**config.mk**
```make
export PLATFORM = ihp-sg13g2
export DESIGN_NAME = demux_fifo4_flat
export DESIGN_NICKNAME = d
export VERILOG_FILES = /design/src/rtl/demux_fifo4_if.sv /design/src/rtl/demux_fifo4.sv /design/src/flat_wrapper.sv
export SDC_FILE = /design/constraint.sdc
export NUM_CORES = 1
export LEC_CHECK = 0
export BUFFER_PORTS_ARGS = -buffer_cell sg13g2_buf_4
export CORE_ASPECT_RATIO = 0.9
export CORE_UTILIZATION = 29
export CTS_BUF_LIST = sg13g2_buf_4
export DETAILED_ROUTE_END_ITERATION = 10
export PLACE_DENSITY_LB_ADDON = 0.25
export RECOVER_POWER = 100
export SLEW_MARGIN = 5
export SYNTH_ARGS = -nofsm -noshare
export SYNTH_HDL_FRONTEND = slang
export SYNTH_SLANG_ARGS = --single-unit
```
**constraint.sdc**
```tcl
create_clock -name clk -period 3.72 [get_ports clk]
set_input_delay 0.744 -clock clk [delete_from_list [all_inputs] [get_ports clk]]
set_output_delay 0.744 -clock clk [all_outputs]
set_load 0.01 [all_outputs]
```
**src/rtl/demux_fifo4_if.sv**
```systemverilog
// rtl/demux_fifo4_if.sv - word input, per-lane pop/head/status and drop counter bundle
interface demux_fifo4_if;
    logic [11:0] data_in;
    logic        pop0;
    logic        pop1;
    logic        pop2;
    logic        pop3;
    logic [11:0] data_out0;
    logic [11:0] data_out1;
    logic [11:0] data_out2;
    logic [11:0] data_out3;
    logic        empty0;
    logic        empty1;
    logic        empty2;
    logic        empty3;
    logic        full0;
    logic        full1;
    logic        full2;
    logic        full3;
    logic        almost_full0;
    logic        almost_full1;
    logic        almost_full2;
    logic        almost_full3;
    logic [7:0]  drop_count;

    modport master (
        output data_in, pop0, pop1, pop2, pop3,
        input  data_out0, data_out1, data_out2, data_out3,
        input  empty0, empty1, empty2, empty3,
        input  full0, full1, full2, full3,
        input  almost_full0, almost_full1, almost_full2, almost_full3,
        input  drop_count
    );

    modport slave (
        input  data_in, pop0, pop1, pop2, pop3,
        output data_out0, data_out1, data_out2, data_out3,
        output empty0, empty1, empty2, empty3,
        output full0, full1, full2, full3,
        output almost_full0, almost_full1, almost_full2, almost_full3,
        output drop_count
    );
endinterface

```
**src/rtl/demux_fifo4.sv**
```systemverilog
// rtl/demux_fifo4.sv - tag-routed demux into four show-ahead lane FIFOs with drop counter
module demux_fifo4 #(
    parameter int DEPTH    = 4,
    parameter int AF_LEVEL = 3
) (
    input logic          clk,
    input logic          reset_L,
    demux_fifo4_if.slave bus
);
    localparam int PW = $clog2(DEPTH);
    localparam int CW = PW + 1;

    logic [11:0]   mem [4][DEPTH];
    logic [PW-1:0] wr_ptr [4];
    logic [PW-1:0] rd_ptr [4];
    logic [CW-1:0] count [4];
    logic [7:0]    drop_count;

    logic [3:0]    pop;
    logic [3:0]    push;
    logic [3:0]    pop_ok;
    logic [3:0]    wr_ok;
    logic [3:0]    drop;
    logic [1:0]    lane;
    logic          push_any;

    logic [11:0]   dout [4];
    logic [3:0]    empty;
    logic [3:0]    full;
    logic [3:0]    almost_full;

    assign pop      = {bus.pop3, bus.pop2, bus.pop1, bus.pop0};
    assign lane     = bus.data_in[11:10];
    assign push_any = (bus.data_in != 12'h000);

    // A full lane still accepts a push when its own pop frees the head slot in the same cycle.
    always_comb begin
        push   = '0;
        pop_ok = '0;
        wr_ok  = '0;
        drop   = '0;
        for (int i = 0; i < 4; i++) begin
            push[i]   = push_any && (lane == 2'(i));
            pop_ok[i] = pop[i] && (count[i] != '0);
            wr_ok[i]  = push[i] && ((count[i] != CW'(DEPTH)) || pop_ok[i]);
            drop[i]   = push[i] && !wr_ok[i];
        end
    end

    always_ff @(posedge clk or negedge reset_L) begin
        if (!reset_L) begin
            for (int i = 0; i < 4; i++) begin
                wr_ptr[i] <= '0;
                rd_ptr[i] <= '0;
                count[i]  <= '0;
            end
            drop_count <= 8'h00;
        end else begin
            for (int i = 0; i < 4; i++) begin
                if (wr_ok[i])
                    wr_ptr[i] <= wr_ptr[i] + 1'b1;
                if (pop_ok[i])
                    rd_ptr[i] <= rd_ptr[i] + 1'b1;
                case ({wr_ok[i], pop_ok[i]})
                    2'b10:   count[i] <= count[i] + 1'b1;
                    2'b01:   count[i] <= count[i] - 1'b1;
                    default: count[i] <= count[i];
                endcase
            end
            if ((|drop) && (drop_count != 8'hFF))
                drop_count <= drop_count + 8'd1;
        end
    end

    // Storage is never cleared; a zero count hides stale entries after reset.
    always_ff @(posedge clk) begin
        for (int i = 0; i < 4; i++) begin
            if (wr_ok[i])
                mem[i][wr_ptr[i]] <= bus.data_in;
        end
    end

    always_comb begin
        for (int i = 0; i < 4; i++) begin
            empty[i]       = (count[i] == '0);
            full[i]        = (count[i] == CW'(DEPTH));
            almost_full[i] = (32'(count[i]) >= AF_LEVEL);
            dout[i]        = empty[i] ? 12'h000 : mem[i][rd_ptr[i]];
        end
    end

    assign bus.data_out0    = dout[0];
    assign bus.data_out1    = dout[1];
    assign bus.data_out2    = dout[2];
    assign bus.data_out3    = dout[3];
    assign bus.empty0       = empty[0];
    assign bus.empty1       = empty[1];
    assign bus.empty2       = empty[2];
    assign bus.empty3       = empty[3];
    assign bus.full0        = full[0];
    assign bus.full1        = full[1];
    assign bus.full2        = full[2];
    assign bus.full3        = full[3];
    assign bus.almost_full0 = almost_full[0];
    assign bus.almost_full1 = almost_full[1];
    assign bus.almost_full2 = almost_full[2];
    assign bus.almost_full3 = almost_full[3];
    assign bus.drop_count   = drop_count;
endmodule
```
**src/flat_wrapper.sv**
```systemverilog
// flat-port wrapper written by rule: the top's interface ports become plain ports
module demux_fifo4_flat 
#(
    parameter int DEPTH    = 4,
    parameter int AF_LEVEL = 3
)
  (clk, reset_L, bus_data_in, bus_pop0, bus_pop1, bus_pop2, bus_pop3, bus_data_out0, bus_data_out1, bus_data_out2, bus_data_out3, bus_empty0, bus_empty1, bus_empty2, bus_empty3, bus_full0, bus_full1, bus_full2, bus_full3, bus_almost_full0, bus_almost_full1, bus_almost_full2, bus_almost_full3, bus_drop_count);
  demux_fifo4_if bus_i ();
  input logic clk;
  input logic reset_L;
  input wire logic [$bits(bus_i.data_in)-1:0] bus_data_in;
  input wire logic [$bits(bus_i.pop0)-1:0] bus_pop0;
  input wire logic [$bits(bus_i.pop1)-1:0] bus_pop1;
  input wire logic [$bits(bus_i.pop2)-1:0] bus_pop2;
  input wire logic [$bits(bus_i.pop3)-1:0] bus_pop3;
  output wire logic [$bits(bus_i.data_out0)-1:0] bus_data_out0;
  output wire logic [$bits(bus_i.data_out1)-1:0] bus_data_out1;
  output wire logic [$bits(bus_i.data_out2)-1:0] bus_data_out2;
  output wire logic [$bits(bus_i.data_out3)-1:0] bus_data_out3;
  output wire logic [$bits(bus_i.empty0)-1:0] bus_empty0;
  output wire logic [$bits(bus_i.empty1)-1:0] bus_empty1;
  output wire logic [$bits(bus_i.empty2)-1:0] bus_empty2;
  output wire logic [$bits(bus_i.empty3)-1:0] bus_empty3;
  output wire logic [$bits(bus_i.full0)-1:0] bus_full0;
  output wire logic [$bits(bus_i.full1)-1:0] bus_full1;
  output wire logic [$bits(bus_i.full2)-1:0] bus_full2;
  output wire logic [$bits(bus_i.full3)-1:0] bus_full3;
  output wire logic [$bits(bus_i.almost_full0)-1:0] bus_almost_full0;
  output wire logic [$bits(bus_i.almost_full1)-1:0] bus_almost_full1;
  output wire logic [$bits(bus_i.almost_full2)-1:0] bus_almost_full2;
  output wire logic [$bits(bus_i.almost_full3)-1:0] bus_almost_full3;
  output wire logic [$bits(bus_i.drop_count)-1:0] bus_drop_count;
  assign bus_i.data_in = bus_data_in;
  assign bus_i.pop0 = bus_pop0;
  assign bus_i.pop1 = bus_pop1;
  assign bus_i.pop2 = bus_pop2;
  assign bus_i.pop3 = bus_pop3;
  assign bus_data_out0 = bus_i.data_out0;
  assign bus_data_out1 = bus_i.data_out1;
  assign bus_data_out2 = bus_i.data_out2;
  assign bus_data_out3 = bus_i.data_out3;
  assign bus_empty0 = bus_i.empty0;
  assign bus_empty1 = bus_i.empty1;
  assign bus_empty2 = bus_i.empty2;
  assign bus_empty3 = bus_i.empty3;
  assign bus_full0 = bus_i.full0;
  assign bus_full1 = bus_i.full1;
  assign bus_full2 = bus_i.full2;
  assign bus_full3 = bus_i.full3;
  assign bus_almost_full0 = bus_i.almost_full0;
  assign bus_almost_full1 = bus_i.almost_full1;
  assign bus_almost_full2 = bus_i.almost_full2;
  assign bus_almost_full3 = bus_i.almost_full3;
  assign bus_drop_count = bus_i.drop_count;
  demux_fifo4 #(.DEPTH(DEPTH), .AF_LEVEL(AF_LEVEL)) u_core (.clk(clk), .reset_L(reset_L), .bus(bus_i));
endmodule
```
Yosys cells after proc, flatten, opt, wreduce, memory -nomap -nowiden:

Memory sizes are Yosys's and may differ from the RTL's.
Index checks and enable logic that the tools add are counted.

* flip-flop bits (word level): 36
* latch bits: 0
* bits in writable memories: 192
* bits in read-only memories: 0
* input port bits: 18
* output and inout port bits: 68
* memories kept: 1

* add/sub/neg operators: 17
* multipliers: 0
* div/mod/pow operators: 0
* magnitude comparators: 16
* equality and inequality tests: 20
* shift operators: 0
* mux-type cells: 45
* bitwise gates (word level): 8
* reductions and logical operators: 47

Memories
* u_core.mem: depth 4, width 48, read ports 4, clocked after memory_dff 0, write ports 1, RTL line demux_fifo4.sv:13 `logic [11:0] mem [4][DEPTH];`

Operator list (count)
* $mux W48: 10
* $mux W12: 16
* $reduce_or A48 Y1: 3
* $bmux W12 S2: 4
* $demux W12 S2: 4
* $ge A3 B3 Y1 const B: 8
* $not A2 Y3: 8
* $pmux W3 S2: 4
* $logic_and A1 B1 Y1: 21
* $add A2 B1 Y2 const B: 8
* $add A3 B1 Y3 const B: 4
* $eq A2 B2 Y1 const B: 6
* $eq A3 B3 Y1 const B: 4
* $ge A3 B2 Y1 const B: 4
* $logic_not A3 Y1: 4
* $lt A3 B1 Y1 const B: 4
* $ne A3 B3 Y1 const B: 4
* $reduce_bool A12 Y1: 1
* $reduce_bool A3 Y1: 4
* $sub A3 B1 Y3 const B: 4
* $eq A2 B1 Y1 const B: 5
* $add A8 B1 Y8 const B: 1
* $ne A8 B8 Y1 const B: 1
* $reduce_bool A2 Y1: 4
* other kinds (6): 17

Logic depth before layout (Yosys ltp):

Gate-level depths: netlist (run 1).

* word-level depth: 10
* depth in mapped cells: 9
* depth with buffers taken out: 5

Least setup slack after synthesis (run 1):

Ideal clock, no wire load.

* kind: input port to flip-flop
* from: input port bus_data_in[5]
* to: memory u_core.mem[0][14] (netlist bit)
* setup time: 0.122 ns
* arrival: 1.718 ns
* data required time: 3.598 ns
* slack: 1.880 ns
* stages: 9
* path buffers: 4
* path through: buf_8 nor4_2 nand4_1 and3_1 buf_4 nand3b_1 buf_4 buf_16 mux2_1

* cells in the longest elaborated chain, start to end: 9

RTL lines
* start: declaration: RTL line flat_wrapper.sv:11 `input wire logic [$bits(bus_i.data_in)-1:0] bus_data_in;`
* $reduce_bool A12 Y1 (*): RTL line demux_fifo4.sv:34 `assign push_any = (bus.data_in != 12'h000);`
* $logic_and A1 B1 Y1: RTL line demux_fifo4.sv:43 `push[i] = push_any && (lane == 2'(i));`
* $logic_and A1 B1 Y1: RTL line demux_fifo4.sv:45 `wr_ok[i] = push[i] && ((count[i] != CW'(DEPTH)) || pop_ok[i]);`
* $mux W1: RTL line demux_fifo4.sv:78 `if (wr_ok[i])`
* $mux W48 (implied by the code): RTL line demux_fifo4.sv:79 `mem[i][wr_ptr[i]] <= bus.data_in;`
* $reduce_or A48 Y1 (no line)
* $mux W2 (no line) or $mux W48 (tied branches) (3 in a row)
* end: declaration: RTL line demux_fifo4.sv:13

Every way passes the cells marked *; elsewhere a longest branch is shown, timed or not.

Worst setup path after layout (run 1):

* from: register u_core.rd_ptr[6] (netlist bit)
* to: output port bus_data_out0[7]

* cells in the longest elaborated chain, start to end: 5

RTL lines
* start: declaration: RTL line demux_fifo4.sv:15 `logic [PW-1:0] rd_ptr [4];`
* start signal: indexed assignment: RTL line demux_fifo4.sv:63 `rd_ptr[i] <= rd_ptr[i] + 1'b1;`
* $not A2 Y3 (implied by the code): RTL line demux_fifo4.sv:88 `dout[i] = empty[i] ? 12'h000 : mem[i][rd_ptr[i]];`
* $bmux W12 S2: RTL line demux_fifo4.sv:88
* $mux W12 (implied by the code) (2 in a row): RTL line demux_fifo4.sv:88
* $mux W12: RTL line demux_fifo4.sv:88
* end: declaration: RTL line flat_wrapper.sv:16 `output wire logic [$bits(bus_i.data_out0)-1:0] bus_data_out0;`

Every way passes these cells. The select of a mux whose other input is x is not followed.

==> results of run 1 <==
-- per-layer routing --
| layer | GRT usage | share of wire |
|---|---|---|
| Metal4 | 0 | 0.0082 |
| Metal3 | 0.0937 | 0.49 |
| Metal2 | 0.120 | 0.50 |
| Metal5 | 0 | 0 |
-- per-stage QoR --
step                      utilization  area (um2)
after detailed placement        0.323       21800
final                           0.336       22600
after CTS                       0.338       22800
after global routing            0.336       22600
after floorplan                     -       21100
after global placement          0.323       21800
-- synthesized netlist by cell type (3+ instances only) --
cell | number | area (um2)
xnor2_1 | 15 | 218
dfrbpq_1 | 228 | 11200
nor2_1 | 15 | 109
nand2b_1 | 21 | 191
buf_2 | 36 | 327
nand2_1 | 19 | 138
nor3_1 | 7 | 63.5
and4_1 | 3 | 43.5
a221oi_1 | 3 | 43.5
or2_1 | 8 | 72.6
buf_1 | 49 | 356
nor2b_1 | 53 | 481
buf_16 | 4 | 181
xor2_1 | 8 | 116
buf_4 | 8 | 116
a21o_1 | 7 | 88.9
o21ai_1 | 16 | 145
and2_1 | 20 | 181
nand4_1 | 10 | 109
mux2_1 | 166 | 3010
and3_1 | 6 | 76.2
a21oi_2 | 3 | 43.5
a21oi_1 | 13 | 118
mux4_1 | 48 | 1830
inv_1 | 10 | 54.4
nand3_1 | 12 | 109
nand3b_1 | 17 | 216
-- area by class of cell --
class	instances	share of cell area
Clock buffer	57	0.0366
Clock inverter	24	0.00673
Inverter	10	0.00240
Multi-Input combinational cell	475	0.328
Sequential cell	228	0.493
Tie cell	192	0.0616
Timing Repair Buffer	152	0.0709
-- report_power, final --
part           total [W]  internal (W)  switching [W]
combinational    0.00250       0.00163       0.000870
sequential       0.00512       0.00469       0.000433
clock            0.00123      0.000587       0.000642
-- worst paths after layout --
path	from	end	cells past startpoint
max	u_core.rd_ptr[6]	bus_data_out0[7]	4
min	u_core.mem[1][11]	u_core.mem[1][11]	1
min in group asynchronous	reset_L	u_core.count[0]	1
max in group asynchronous	reset_L	u_core.wr_ptr[6]	4
min reg2reg	u_core.mem[1][11]	u_core.mem[1][11]	1
max reg2reg	u_core.count[3]	u_core.mem[2][44]	7
-- state kept, by name, indices dropped and copies added, names as in the netlist --
register / cells
u_core.mem: 192
u_core.bus.drop_count: 8
u_core.count: 12
u_core.wr_ptr: 8
u_core.rd_ptr: 8
-- cell families (layout without fill, tap and decap cells) --
logic type / after synthesis / count (layout)
AND/OR/NAND/NOR: 196 / 196
other: 1 / 192
XOR/XNOR: 23 / 23
AO/OA/AOI/OAI: 42 / 42
flip-flops: 228 / 228
multiplexers: 214 / 214
buffers and inverters: 109 / 243
==> results.yml, run 1 <==
timing:
  post-route-period-util: 0.714
  hold_violations: 0
  period_needed_ns: 2.65
  final.hold.worst_slack_ns: 0.278
  setup_slack_of_the_critical_path_after_layout_ns: 1.07
  max_freq_mhz: 377
  worst_clock_skew_ns: 0.0223
  setup_violations: 0
  finalSetupTns_ns: 0
  worst_slew_margin_rel: 0.763
  grt_setup_unrepaired: "false"
  timing_worst_slew_pin_value_ns: 0.594
  slew_viol_final: 0
  max_fanout_violation_count: 0
layout:
  area_of_the_multi_input_gates_um2: 7440
  drive_gt1_frac: 0.0712
  layout_commonest_cell: "dfrbpq_1"
  layout.area.seq_um2: 11200
  num-nets-final: 1128
  final_cell_mix: "dfrbpq_1 (228), tiehi (192), mux2_1 (166)"
  stdcell_count: 1138
  insertedDiodeCount: 0
  area.growth.synth_to_final_pct: 14.7
  layout.filler_cells: 4288
place:
  detailed_place_hpwl_mm: 25.9
  routabilityCongestion: 0.498
  placement.setup.worst_slack_ns: 1.41
  placed_cells_incl_taps: 1057
  portBuffers: 85
setup_path:
  critical_path_arrival_ns: 1.91
  timing.critical_path.max_delay_family: "buffers and inverters"
  crit_path_end_kind: "primary output"
  cp_max_fo: 8
  r2r_slack_ns: 1.96
  worst_ep_required_time_ns: 2.98
  worstSetupStartpointType: "register"
  timing.critical_path.cells: "buf_1 -> mux4_1 -> nor2b_1 -> dlygate4sd2_1"
  critical_path.n_buffers_inverters: 2
  critPathMaxStageDelay_ns: 0.42
  timing_worst_setup_path_type: "register to primary output"
  critical-path-slowest-cell: "buf_1"
synthesis:
  ys.warnings.count: 1
  synth.distinct_cells: 33
  synth-seq-area-share: 0.566
  multiplexer_fraction_of_the_synthesized_cell_area: 0.245
  netlist_area_um2: 19700
  count_of_mapped_cells_out_of_synthesis: 813
  post_synthesis_average_cell_area_um2: 24.3
  synth-seq-cells: 228
  synth_xor_xnor_area_share: 0.0169
  ys_dominant_reg_cell: "dfrbpq_1"
  post_synth_and_or_nand_nor_area_fraction: 0.0944
  synth_comb_area_leader: "multiplexers"
  synth-compound-area-share: 0.0222
grt:
  grt-ovfl-total: 0
  via_count_of_the_first_global_routing_pass: 7053
  track_usage: 0.0529
  grt_pass1_wl_mm: 53.4
  grt_antenna_before_repair: 0
  pin_count_of_the_biggest_net_entering_global_routing: 9
pwr:
  post_route_total_power_w: 0.00885
  pwr_per_cell_area_nw_per_um2: 391
  power.leakage_nw: 2910
  vdd.ir_drop.worst_mv: 4.85
drt:
  route.detailed.vias_per_inst: 5.61
  drt_pre_antenna_iters: 4
  routed_wl_mm: 35.3
  detailroute.via_count: 6386
  detailed_routed_wire_length_on_metal4_um: 288
  drc: 0
  route.antenna.remaining_nets: 0
  wl_metal2_mm: 17.8
  route.metal3.wl_mm: 17.2
  wl_per_cell_um: 31.0
  drt-initial-drc-count: 231
die:
  design.core.area_um2: 67500
  dieArea_um2: 87600
  dieWidth_um: 310
  fp-row-count: 65
  dieHeight_um: 282
  design.portCount: 86
  floorplan.tapcells: 0
  start_util: 0.293
cts:
  tritoncts: "done"
  clock_tree.htree_level_count: 3
  tritoncts.num_buffers: 51
  clock_tree.buffer_depth: 3
  insertion_delay_ns: 0.40
  numClockSinks: 228
  cts-hold-fix-buffers: 0
  clk_pin_slew_worst_paths_ns: 0.04
  post-cts-setup-buffers: 0
  cts-root-buf: "buf_4"
  cts-resized-gates: 0
min_path:
  hold_path_class: "register to register"
outcome:
  outcome: "complete, no violations"
run:
  max-cap-violations: 0
No activity file was read; power rests on OpenSTA's default activity.
==> run 2, diff against run 1 <==
==> constraint.sdc (replaced) <==
create_clock -name clk -period 2.61 [get_ports clk]
set_input_delay 0.522 -clock clk [delete_from_list [all_inputs] [get_ports clk]]
set_output_delay 0.522 -clock clk [all_outputs]
set_load 0.01 [all_outputs]
==> results.yml, run 2 (synthesis results as in run 1) <==
layout:
  num-nets-final: 1136
  insertedDiodeCount: 0
  area.growth.synth_to_final_pct: 15.1
  largest_register_ffs: 192
  layout_commonest_cell: "dfrbpq_1"
  final_cell_mix: "dfrbpq_1 (228), tiehi (192), mux2_1 (166)"
  drive_gt1_frac: 0.0880
  finish.instance_area_um2: 22700
timing:
  period_needed_ns: 2.36
  worst_slew_margin_rel: 0.717
  hold_violations: 0
  grt_setup_unrepaired: "false"
  finalSetupTns_ns: 0
  slew_viol_final: 0
  timing_worst_slew_pin_value_ns: 0.710
  worst_clock_skew_ns: 0.0145
  max_freq_mhz: 424
  max_fanout_violation_count: 0
  final.hold.worst_slack_ns: 0.276
  setup_violations: 0
  post-route-period-util: 0.903
grt:
  track_usage: 0.0531
  grt_pass1_wl_mm: 53.8
  grt-ovfl-total: 0
  grt_antenna_before_repair: 0
  pin_count_of_the_biggest_net_entering_global_routing: 9
  via_count_of_the_first_global_routing_pass: 7280
pwr:
  power.leakage_nw: 2910
  vdd.ir_drop.worst_mv: 5.49
  pwr_per_cell_area_nw_per_um2: 559
setup_path:
  worst_ep_required_time_ns: 2.09
  regToRegEndpoint: "u_core.mem[3][44]"
  critical_path_arrival_ns: 1.83
  cp_max_fo: 8
  crit_path_end_kind: "primary output"
  r2r.worst_path.cells: 8
  worstSetupStartpointType: "register"
  launch_point_of_the_worst_reg_to_reg_path: "u_core.count[1]"
  r2r_slack_ns: 0.88
  timing_worst_setup_path_type: "register to primary output"
run:
  max-cap-violations: 0
die:
  start_util: 0.293
  floorplan.tapcells: 0
  fp-row-count: 65
  design.portCount: 86
  dieHeight_um: 282
  dieWidth_um: 310
  dieArea_um2: 87600
  design.core.area_um2: 67500
cts:
  numClockSinks: 228
  clock_tree.buffer_depth: 3
  cts-root-buf: "buf_4"
  insertion_delay_ns: 0.38
  post-cts-setup-buffers: 0
  cts-hold-fix-buffers: 0
  tritoncts.num_buffers: 51
  clk_pin_slew_worst_paths_ns: 0.05
  clock_tree.htree_level_count: 3
  tritoncts: "done"
  cts-resized-gates: 0
min_path:
  hold_path_class: "register to register"
  whs_path_depth: 1
  hold-path-endpoint: "u_core.mem[0][35]"
  timing.hold.worst.start: "u_core.mem[0][35]"
drt:
  detailroute.via_count: 6455
  drt-initial-drc-count: 175
  route.metal3.wl_mm: 17.8
  routed_wl_mm: 35.4
  wl_metal2_mm: 17.5
  route.detailed.vias_per_inst: 5.62
  drc: 0
  drt_pre_antenna_iters: 4
  route.antenna.remaining_nets: 0
  detailed_routed_wire_length_on_metal4_um: 53
  wl_per_cell_um: 30.8
outcome:
  outcome: "complete, no violations"
place:
  portBuffers: 85
  detailed_place_hpwl_mm: 26.6
  routabilityCongestion: 0.494
  post_dp_cell_area_um2: 21900
run 2: cell count changes in the layout (fill, tap and decap cells not counted):
cell           previous run  this run
buf_4                    71        92
buf_1                    83        87
buf_2                     0         1
inv_4                     1         0
inv_1                    24        28
inv_2                     9         8
dlygate4sd2_1            55        37
run 2: power by group:
part | internal, W | switching (W)
clock network | 0.000836 | 0.000906
logic | 0.00236 | 0.00127
registers | 0.00668 | 0.000633
run 2: layout make-up:
class,instances,area (um2)
Clock buffer,57,827
Clock inverter,26,156
Fill cell,4276,44700
Inverter,10,54.4
Multi-Input combinational cell,475,7440
Sequential cell,228,11200
Tie cell,192,1390
Timing Repair Buffer,160,1690
run 2: how the worst max path moves through the flow:
stage                                 from           endpoint
final                     u_core.rd_ptr[6]   bus_data_out0[9]
after global routing      u_core.rd_ptr[0]   bus_data_out3[9]
after CTS                  u_core.count[7]   bus_data_out1[5]
after detailed placement    bus_data_in[4]  u_core.mem[0][30]
after global placement      bus_data_in[4]  u_core.mem[0][33]
after floorplan             bus_data_in[5]  u_core.mem[0][20]
run 2: routing by layer:
layer   track usage  part of all wire
Metal2        0.116              0.50
Metal3       0.0979              0.50
Metal4            0            0.0015
Metal5            0                 0
run 2: critical path: stages (launching register included):
cell           delay, ns
dfrbpq_1            0.37
buf_1               0.43
mux4_1              0.34
nor2b_1             0.08
dlygate4sd2_1       0.24
run 2: metrics by stage:
stage	power (W)	setup slack (ns)	utilization	std cells
after detailed placement	0.0112	0.406	0.324	1065
final	0.0127	0.254	0.337	1148
after floorplan	0.00992	0.992	-	1004
after global routing	0.0134	0.101	0.337	1148
after global placement	0.0112	0.487	0.324	1065
after CTS	0.0129	0.349	0.339	1148
